## src/rtl/pipe_pkg.sv

```systemverilog
// Shared constants and entry layout for the MEM/WB pipeline register.
package pipe_pkg;

   localparam int unsigned CTRL_WREG  = 0;
   localparam int unsigned CTRL_M2REG = 1;

   localparam int unsigned DEF_DATA_W = 32;
   localparam int unsigned DEF_RN_W   = 5;
   localparam int unsigned DEF_CTRL_W = 2;

   typedef struct packed {
      logic [DEF_CTRL_W-1:0] ctrl;
      logic [DEF_DATA_W-1:0] alu;
      logic [DEF_DATA_W-1:0] mo;
      logic [DEF_RN_W-1:0]   rn;
   } entry_t;

   function automatic int unsigned entry_width(int unsigned ctrl_w, int unsigned data_w,
                                               int unsigned rn_w);
      return ctrl_w + 2 * data_w + rn_w;
   endfunction

endpackage

```

## src/rtl/pipe_mw_skid_reg_if.sv

```systemverilog
// Valid/ready stage bus carrying MEM/WB control, ALU result, memory data and destination.
interface pipe_mw_skid_reg_if
   import pipe_pkg::*;
#(
   parameter int unsigned DATA_W = DEF_DATA_W,
   parameter int unsigned RN_W   = DEF_RN_W,
   parameter int unsigned CTRL_W = DEF_CTRL_W
);

   logic              valid;
   logic              ready;
   logic [CTRL_W-1:0] ctrl;
   logic [DATA_W-1:0] alu;
   logic [DATA_W-1:0] mo;
   logic [RN_W-1:0]   rn;

   modport master (output valid, ctrl, alu, mo, rn, input ready);
   modport slave  (input valid, ctrl, alu, mo, rn, output ready);

endinterface

```

## src/rtl/pipe_skid_slot.sv

```systemverilog
// One valid+payload holding register; clear beats load, data survives a clear.
module pipe_skid_slot #(
   parameter int unsigned Width = 8
) (
   input  logic             clk_i,
   input  logic             rst_i,
   input  logic             load_i,
   input  logic             clr_i,
   input  logic [Width-1:0] data_i,
   output logic             valid_o,
   output logic [Width-1:0] data_o
);

   logic             valid_d, valid_q;
   logic [Width-1:0] data_d, data_q;

   always_comb begin
      valid_d = valid_q;
      data_d  = data_q;
      if (clr_i) begin
         valid_d = 1'b0;
      end else if (load_i) begin
         valid_d = 1'b1;
         data_d  = data_i;
      end
   end

   always_ff @(posedge clk_i or posedge rst_i) begin
      if (rst_i) begin
         valid_q <= 1'b0;
         data_q  <= '0;
      end else begin
         valid_q <= valid_d;
         data_q  <= data_d;
      end
   end

   assign valid_o = valid_q;
   assign data_o  = data_q;

endmodule

```

## src/rtl/pipe_mw_skid_reg.sv

```systemverilog
// MEM/WB pipeline register with a 2-entry skid buffer; in_ready is a flop output so
// WB backpressure never forms a combinational path into MEM.
module pipe_mw_skid_reg
   import pipe_pkg::*;
#(
   parameter int unsigned DATA_W = DEF_DATA_W,
   parameter int unsigned RN_W   = DEF_RN_W,
   parameter int unsigned CTRL_W = DEF_CTRL_W
) (
   input  logic                clk_i,
   input  logic                rst_i,
   input  logic                flush_i,
   pipe_mw_skid_reg_if.slave   in_if,
   pipe_mw_skid_reg_if.master  out_if,
   output logic [DATA_W-1:0]   out_wdata_o,
   output logic [1:0]          occupancy_o
);

   localparam int unsigned EntryW = entry_width(CTRL_W, DATA_W, RN_W);

   logic [EntryW-1:0] in_entry, main_d, main_entry, skid_entry;
   logic              main_valid, skid_valid;
   logic              accept, main_free;
   logic              main_load, main_clr, skid_load, skid_clr;

   logic [CTRL_W-1:0] main_ctrl, ctrl_gated;
   logic [DATA_W-1:0] main_alu, main_mo;
   logic [RN_W-1:0]   main_rn;

   assign in_entry = {in_if.ctrl, in_if.alu, in_if.mo, in_if.rn};

   // Skid always drains into main before any new input is taken.
   always_comb begin
      accept    = in_if.valid & ~skid_valid;
      main_free = ~main_valid | out_if.ready;
      main_load = ~flush_i & main_free & (skid_valid | accept);
      main_clr  = flush_i | (main_free & ~skid_valid & ~accept);
      main_d    = skid_valid ? skid_entry : in_entry;
      skid_load = ~flush_i & ~main_free & accept;
      skid_clr  = flush_i | main_free;
   end

   pipe_skid_slot #(
      .Width (EntryW)
   ) u_main (
      .clk_i   (clk_i),
      .rst_i   (rst_i),
      .load_i  (main_load),
      .clr_i   (main_clr),
      .data_i  (main_d),
      .valid_o (main_valid),
      .data_o  (main_entry)
   );

   pipe_skid_slot #(
      .Width (EntryW)
   ) u_skid (
      .clk_i   (clk_i),
      .rst_i   (rst_i),
      .load_i  (skid_load),
      .clr_i   (skid_clr),
      .data_i  (in_entry),
      .valid_o (skid_valid),
      .data_o  (skid_entry)
   );

   assign {main_ctrl, main_alu, main_mo, main_rn} = main_entry;

   // A bubble must never raise wreg or m2reg.
   always_comb begin
      ctrl_gated  = main_valid ? main_ctrl : '0;
      out_wdata_o = ctrl_gated[CTRL_M2REG] ? main_mo : main_alu;
   end

   assign out_if.valid = main_valid;
   assign out_if.ctrl  = ctrl_gated;
   assign out_if.alu   = main_alu;
   assign out_if.mo    = main_mo;
   assign out_if.rn    = main_rn;

   assign in_if.ready  = ~skid_valid;
   assign occupancy_o  = {1'b0, main_valid} + {1'b0, skid_valid};

endmodule
```

## src/flat_wrapper.sv

```systemverilog
// flat-port wrapper written by rule: the top's interface ports become plain ports
module pipe_mw_skid_reg_flat import pipe_pkg::*;
#(
   parameter int unsigned DATA_W = DEF_DATA_W,
   parameter int unsigned RN_W   = DEF_RN_W,
   parameter int unsigned CTRL_W = DEF_CTRL_W
)
  (clk_i, rst_i, flush_i, out_wdata_o, occupancy_o, in_if_valid, in_if_ctrl, in_if_alu, in_if_mo, in_if_rn, in_if_ready, out_if_valid, out_if_ctrl, out_if_alu, out_if_mo, out_if_rn, out_if_ready);
  pipe_mw_skid_reg_if #(.DATA_W(DATA_W), .RN_W(RN_W), .CTRL_W(CTRL_W)) in_if_i ();
  pipe_mw_skid_reg_if #(.DATA_W(DATA_W), .RN_W(RN_W), .CTRL_W(CTRL_W)) out_if_i ();
  input  logic clk_i;
  input  logic rst_i;
  input  logic flush_i;
  output logic [DATA_W-1:0] out_wdata_o;
  output logic [1:0] occupancy_o;
  input wire logic [$bits(in_if_i.valid)-1:0] in_if_valid;
  input wire logic [$bits(in_if_i.ctrl)-1:0] in_if_ctrl;
  input wire logic [$bits(in_if_i.alu)-1:0] in_if_alu;
  input wire logic [$bits(in_if_i.mo)-1:0] in_if_mo;
  input wire logic [$bits(in_if_i.rn)-1:0] in_if_rn;
  output wire logic [$bits(in_if_i.ready)-1:0] in_if_ready;
  output wire logic [$bits(out_if_i.valid)-1:0] out_if_valid;
  output wire logic [$bits(out_if_i.ctrl)-1:0] out_if_ctrl;
  output wire logic [$bits(out_if_i.alu)-1:0] out_if_alu;
  output wire logic [$bits(out_if_i.mo)-1:0] out_if_mo;
  output wire logic [$bits(out_if_i.rn)-1:0] out_if_rn;
  input wire logic [$bits(out_if_i.ready)-1:0] out_if_ready;
  assign in_if_i.valid = in_if_valid;
  assign in_if_i.ctrl = in_if_ctrl;
  assign in_if_i.alu = in_if_alu;
  assign in_if_i.mo = in_if_mo;
  assign in_if_i.rn = in_if_rn;
  assign in_if_ready = in_if_i.ready;
  assign out_if_valid = out_if_i.valid;
  assign out_if_ctrl = out_if_i.ctrl;
  assign out_if_alu = out_if_i.alu;
  assign out_if_mo = out_if_i.mo;
  assign out_if_rn = out_if_i.rn;
  assign out_if_i.ready = out_if_ready;
  pipe_mw_skid_reg #(.DATA_W(DATA_W), .RN_W(RN_W), .CTRL_W(CTRL_W)) u_core (.clk_i(clk_i), .rst_i(rst_i), .flush_i(flush_i), .in_if(in_if_i), .out_if(out_if_i), .out_wdata_o(out_wdata_o), .occupancy_o(occupancy_o));
endmodule
```

## config.mk

```make
export PLATFORM = ihp-sg13g2
export DESIGN_NAME = pipe_mw_skid_reg_flat
export DESIGN_NICKNAME = d
export VERILOG_FILES = /design/src/rtl/pipe_pkg.sv /design/src/rtl/pipe_mw_skid_reg_if.sv /design/src/rtl/pipe_skid_slot.sv /design/src/rtl/pipe_mw_skid_reg.sv /design/src/flat_wrapper.sv
export SDC_FILE = /design/constraint.sdc
export NUM_CORES = 1
export LEC_CHECK = 0
export BUFFER_PORTS_ARGS = -buffer_cell sg13g2_buf_2
export CORE_UTILIZATION = 57
export CTS_BUF_LIST = sg13g2_buf_4
export DETAILED_ROUTE_END_ITERATION = 12
export HOLD_SLACK_MARGIN = 0.06
export PLACE_DENSITY = 0.86
export SYNTH_ARGS = -nofsm -noshare
export SYNTH_HDL_FRONTEND = slang
export SYNTH_HIERARCHICAL = 1
export SYNTH_SLANG_ARGS = --single-unit
```

## constraint.sdc

```tcl
create_clock -name clk_i -period 2.9 [get_ports clk_i]
set_input_delay 0 -clock clk_i [delete_from_list [all_inputs] [get_ports clk_i]]
set_output_delay 0 -clock clk_i [all_outputs]
set_load 0.02 [all_outputs]
```

==> metrics.md, run 1 <==
| Metric | Value |
|---|---|
| Max-fanout violation count | 1 |
| VDD IR max | 0.00260 V |
| Mapped Cells | 439 |
| Global-route total usage across every layer | 10.1% |
| Crit path buf inv count | 4 |
| Die width | 184 um |
| Largest fanout on the critical path | 8 |
| 1st-pass router iterations | 6 |
| Die ar. | 33800 um2 |
| Die height | 184 um |
| Least-Margin Pin Slew | 0.250 ns |
| H-tree depth | 5 |
| Syn avg cell area | 28.8 um2 |
| Compound-Gate Fraction of Synth Area | 0.101% |
| Fraction of synthesized area in multiplexers | 35.2% |
| Max-Cap Viols | 0 |
| 1st-iter DRT viols | 199 |
| Residual DRC count | 0 |
| Post-CTS Setup Inserts | 0 |
| Min Clock Period, post-route | 1.79 ns |
| Power density cells | 321 nW/um2 |
| Area Growth Syn to Fin | 26.0% |
| Final worst-path cycle share | 61.7% |
| Top-area cell type share of the netlist area | 55.9% |
| Final Slew Violations | 0 |
| Worst Skew | 0.00878 ns |
| Fmax | 0.559 GHz |
| GPL Wtd Cong | 0.543 |
| Startpoint Class | flop |
| CP arrival | 1.79 ns |
| Initial Util | 57.7% |
| Routed wire length | 25400 um |
| Simple logic cell fraction of the synthesized area | 1.09% |
| Tap cell count | 0 |
| Post-place setup slack | 1.23 ns |
| Final Instance Area | 15900 um2 |
| Post-DP Area | 13800 um2 |
| Largest family of logic cells by synthesized area | multiplexers |
| Sequential share of the synthesized area | 55.9% |
| Vias per cell | 5.89 |
| Clock buffer depth | 3 |
| Vias in the first global route | 5223 |
| Crit-path slowest cell | dfrbpq_1 |
| Synth top area cells | dfrbpq_1 56%, mux2_1 35%, buf_16 5.0%, buf_8 1.9%, mux2_2 0.47% |
| # hold bufs at CTS | 81 |
| CTS sink count | 144 |
| Post-Syn Area | 12600 um2 |
| Rows | 39 |
| Number of nets in the layout | 862 |
| Worst-path clk slew | 0.04 ns |
| Synth cell types | 17 |
| TNS Setup | 0 ns |
| Antenna cell count | 0 |
| Largest net degree at the start of global routing | 17 |
| WL/cell | 31.7 um |
| Crit path kind | flop to output pin |
| Final setup violation count | 0 |
| Most frequent cells after synthesis | 242 x mux2_1, 144 x dfrbpq_1, 14 x buf_16 |
| Leakage | 516 nW |
| Worst hold slack | 0.180 ns |
| XOR/XNOR Fraction of Synth Area | 0.115% |
| Total gr overflow | 0 |
| CP peak stage delay | 0.26 ns |
| Post-synth net total | 515 |
| Most common cell in the netlist | mux2_1 |
| Worst-skew pair later-pin latency | 0.38 ns |
| Fin. Hold Viols | 0 |
| Post-DRT Antenna Nets | 0 |
| Core area | 21900 um2 |
| Failing checks | fanout limit |
| IO Pins | 183 |
| DPL Wire Length | 18200 um |
| Family with the most delay on the worst path | buffers and inverters |
| Hold crit path type | input pin to flop |
| Num CTS Buffers | 49 |
| Vias post-DR | 4709 |
| Critical path cell sequence | nand2_2, buf_1, buf_1, buf_1, mux2_1, buf_2 |
| CTS Root Cell | buf_4 |
| Post-CTS Resized | 0 |
| Buffers on Ports | 182 |
| Yosys reg bits | 144 |
| Setup ws final | 1.11 ns |
| RSZ-0062 raised after global routing | no |
| Antenna violations before repair | 0 |
| Worst slew margin | 90.0% |
| Share of post-route cells with drive strength above 1 | 29.6% |
| Cell mode on critical path | buf_1 |
| Run status | finished with violations |
| CTS tree | built |
| Dominant cell type by area after synthesis | dfrbpq_1 |
| Predominant post-synthesis flop cell | dfrbpq_1 |
| First-pass GRT wire length | 38600 um |
| Crit path required time | 2.90 ns |
| CP Capture Type | output pin |
| Yosys Warn Count | 6 |
[routing by layer]
layer   global-route usage, %  part of all wire (%)  routed length, um  vias up
Metal1                      -                     -                  -     2406
Metal2                   26.2                    56              14100     2243
Metal3                   15.4                    43              11000       60
Metal4                      0                   1.3                341        0
Metal5                      0                     0                  0        -
[report_power, final]
| group | switching, mW | total (mW) | internal [mW] |
|---|---|---|---|
| Clock | 0.515 | 1.15 | 0.632 |
| Sequential | 0.124 | 3.10 | 2.97 |
| Combinational | 0.419 | 0.858 | 0.438 |
| Total | 1.06 | 5.10 | 4.05 |
[tightest hold or removal path: stages]
cell and delay [ns]:
dlygate4sd3_1 0.34, buf_2 0.08, mux2_1 0.08
[layout make-up]
| type | count | area, um2 |
|---|---|---|
| sequential | 144 | 7050 |
| inverter | 5 | 27.2 |
| clock inverter | 16 | 87.1 |
| multi-input combinational | 262 | 4620 |
| clock buffer | 49 | 711 |
| timing repair buffer | 324 | 3420 |
| fill | 841 | 5950 |
[path summary, 6_finish.rpt]
| check | from | end | slack (ns) | cells past startpoint |
|---|---|---|---|---|
| max | u_core/u_main/valid_o | out_wdata_o[4] | 1.11 | 6 |
| min | in_if_mo[6] | u_core/u_skid/data_o[11] | 0.18 | 3 |
| max reg2reg | u_core/u_skid/valid_o | u_core/u_main/data_o[7] | 1.20 | 7 |
| min reg2reg | u_core/u_main/data_o[1] | u_core/u_main/data_o[1] | 0.32 | 1 |
| max in group asynchronous | rst_i | u_core/u_main/data_o[36] | 1.69 | 6 |
| min in group asynchronous | rst_i | u_core/u_skid/data_o[58] | 0.35 | 3 |
[sequential cells by signal (all words and copies together), names as in the netlist]
register and count:
u_core/u_main/valid_o 1, u_core/u_skid/data_o 71, u_core/u_skid/valid_o 1, u_core/u_main/data_o 71
[cell usage in the layout, fill, tap and decap left out]
cell           count
mux2_2             3
nor2b_2            2
nor2b_1            1
inv_1             21
a21o_1             1
nor2_1             5
dlygate4sd3_1     81
buf_2            182
nor3_1             1
nor4_1             1
nand2_2            1
xor2_1             1
buf_4             49
buf_1             61
and2_1             2
nand2b_1           2
mux2_1           242
dfrbpq_1         144
[metrics by stage]
step / std cells / power, mW / utilization (%)
final: 800 / 5.10 / 72.8
after floorplan: 439 / 3.54 / -
after global routing: 800 / 5.28 / 72.8
after CTS: 800 / 5.10 / 72.8
after global placement: 654 / 3.89 / 63.1
after detailed placement: 654 / 3.91 / 63.1
[cell families after synthesis]
| group | count (synthesis) |
|---|---|
| XOR/XNOR | 1 |
| AND/OR/NAND/NOR | 15 |
| flip-flops | 144 |
| buffers and inverters | 33 |
| multiplexers | 245 |
| AO/OA/AOI/OAI | 1 |
Note: power is estimated with default switching activity, not from simulation.
==> run 2, diff against run 1 <==
--- a/config.mk
+++ b/config.mk
@@ -6,11 +6,11 @@
 export NUM_CORES = 1
 export LEC_CHECK = 0
 export BUFFER_PORTS_ARGS = -buffer_cell sg13g2_buf_2
-export CORE_UTILIZATION = 57
+export CORE_UTILIZATION = 55
 export CTS_BUF_LIST = sg13g2_buf_4
 export DETAILED_ROUTE_END_ITERATION = 12
 export HOLD_SLACK_MARGIN = 0.06
-export PLACE_DENSITY = 0.86
+export PLACE_DENSITY = 0.83
 export SYNTH_ARGS = -nofsm -noshare
 export SYNTH_HDL_FRONTEND = slang
 export SYNTH_HIERARCHICAL = 1
==> constraint.sdc (replaced) <==
create_clock -name clk_i -period 1.8 [get_ports clk_i]
set_input_delay 0 -clock clk_i [delete_from_list [all_inputs] [get_ports clk_i]]
set_output_delay 0 -clock clk_i [all_outputs]
set_load 0.02 [all_outputs]
==> metrics.md, run 2 (same netlist as run 1, synthesis figures left out) <==
| Metric | Value |
|---|---|
| Worst Skew | 0.0101 ns (+0.00134 ns) |
| Largest net degree at the start of global routing | 17 (unchanged) |
| Number of nets in the layout | 859 (-0.35%) |
| Most frequent cells in the layout | 242 x mux2_1, 197 x buf_2, 144 x dfrbpq_1 |
| CTS sink count | 144 (unchanged) |
| Initial Util | 56.6% (-1.1 points) |
| Final setup violation count | 0 (unchanged) |
| Residual DRC count | 0 (unchanged) |
| Hold EP | u_core/u_skid/data_o[52] |
| GPL Wtd Cong | 0.528 (-2.8%) |
| Crit path kind | flop to output pin |
| Leakage | 542 nW (+5.0%) |
| Crit-path slowest cell | buf_1 |
| Post-CTS Resized | 0 (unchanged) |
| Area Growth Syn to Fin | 26.0% (about the same) |
| Final Instance Area | 15900 um2 (about the same) |
| Tap cell count | 0 (unchanged) |
| DPL Wire Length | 17700 um (-2.8%) |
| Hold crit path type | input pin to flop |
| Die ar. | 34800 um2 (+2.9%) |
| Critical path cell sequence | buf_1, buf_1, buf_1, buf_1, inv_1, buf_2 |
| CTS tree | built |
| Hold_sp | in_if_valid |
| Die width | 187 um (+1.5%) |
| Worst r2r dst | u_core/u_skid/data_o[24] |
| Failing checks | fanout limit |
| RSZ-0062 raised after global routing | no |
| Crit path required time | 1.80 ns (-1.10 ns) |
| Buffers on Ports | 182 (unchanged) |
| Num CTS Buffers | 49 (unchanged) |
| Max layer used | Metal4 |
| 1st-pass router iterations | 4 (-2) |
| Antenna cell count | 0 (unchanged) |
| Placed insts | 654 (unchanged) |
| Fin. Hold Viols | 0 (unchanged) |
| 1st-iter DRT viols | 182 (-8.5%) |
| VDD IR max | 0.00713 V (+170%) |
| WL Metal2 | 14300 um (+1.3%) |
| R2R cell count | 5 (-2) |
| Clock buffer depth | 3 (unchanged) |
| Post-place setup slack | 0.243 ns (-0.986 ns) |
| Power density cells | 517 nW/um2 (+61%) |
| Startpoint Class | flop |
| Routed wire length | 25000 um (-1.6%) |
| First-pass GRT wire length | 38000 um (-1.6%) |
| Die height | 187 um (+1.5%) |
| WL/cell | 31.3 um (-1.2%) |
| Core area | 22300 um2 (+1.9%) |
| Total gr overflow | 0 (unchanged) |
| Post-DRT Antenna Nets | 0 (unchanged) |
| CP peak stage delay | 0.26 ns (about the same) |
| Share of post-route cells with drive strength above 1 | 31.7% (+2.1 points) |
| TNS Setup | 0 ns (unchanged) |
| Run status | finished with violations |
| CTS Root Cell | buf_4 |
| RR Startpoint | u_core/u_main/valid_o |
| Global-route total usage across every layer | 9.64% (-0.46 points) |
| Final Slew Violations | 0 (unchanged) |
| Worst-path clk slew | 0.04 ns (about the same) |
| IO Pins | 183 (unchanged) |
| Vias in the first global route | 5264 (+0.78%) |
| Max-Cap Viols | 0 (unchanged) |
| Vias post-DR | 4619 (-1.9%) |
| Post-DP Area | 13800 um2 (+0.32%) |
| CP arrival | 1.59 ns (-0.20 ns) |
| Vias per cell | 5.80 (-1.5%) |
| Commonest non-fill, non-tap cell in the layout | mux2_1 |
| Power, Total | 8.22 mW (+61%) |
| Worst R2R Setup Slack | 0.22 ns (-0.98 ns) |
| Setup ws final | 0.213 ns (-0.898 ns) |
| Max-fanout violation count | 1 (unchanged) |
| Rows | 39 (unchanged) |
| Worst-skew pair later-pin latency | 0.38 ns (about the same) |
| H-tree depth | 5 (unchanged) |
| Min Clock Period, post-route | 1.59 ns |
| Worst hold slack | 0.0889 ns (-0.0912 ns) |
| Worst slew margin | 88.3% (-1.7 points) |
| Largest fanout on the critical path | 8 (unchanged) |
| CP Capture Type | output pin |
| WHS Path Cells | 5 (+2) |
| Util after Layout | 71.4% (-1.4 points) |
| Least-Margin Pin Slew | 0.294 ns (+0.0433 ns) |
| Final worst-path cycle share | 88.2% |
| Antenna violations before repair | 0 (unchanged) |
| Routed wl Metal4 | 140 um (-59%) |
| Cell mode on critical path | buf_1 |
| Fmax | 0.630 GHz |
| Fin cells | 797 (-0.38%) |
| WL Metal3 | 10600 um (-3.6%) |
[run 2: final cells by class]
| cell class | instances | area (um2) |
|---|---|---|
| timing repair buffer | 321 | 3410 |
| fill | 893 | 6380 |
| clock buffer | 49 | 711 |
| multi-input combinational | 262 | 4620 |
| clock inverter | 16 | 87.1 |
| inverter | 5 | 27.2 |
| sequential | 144 | 7050 |
[run 2: routing by layer]
layer	GRT usage [%]	up-vias
Metal5	0	-
Metal3	14.6	29
Metal4	0	0
Metal1	-	2400
Metal2	25.1	2190
[run 2: report_power, final]
group | switching [mW] | internal [mW]
Sequential | 0.195 | 4.79
Combinational | 0.664 | 0.707
Clock | 0.845 | 1.02
[run 2: worst max-delay path, delay by kind of cell (launching register included)]
family	cells	cell delay (ns)
buffers and inverters	6	1.00
DFF	1	0.21
[run 2: how the worst max path moves through the flow]
stage	from	endpoint	slack [ns]	cells after the start
final	u_core/u_skid/valid_o	in_if_ready	0.21	6
after global placement	u_core/u_main/valid_o	u_core/u_skid/data_o[46]	0.33	6
after floorplan	rst_i	u_core/u_main/data_o[0]	0.34	1
after global routing	u_core/u_skid/valid_o	in_if_ready	0.03	6
after CTS	u_core/u_skid/valid_o	in_if_ready	0.17	6
after detailed placement	u_core/u_main/valid_o	u_core/u_skid/data_o[2]	0.24	6
[run 2: timing repair]
item                                   in CTS  in global routing
hold buffers                               78                  0
setup buffers                               0                  0
endpoints found under the hold margin     149                  0
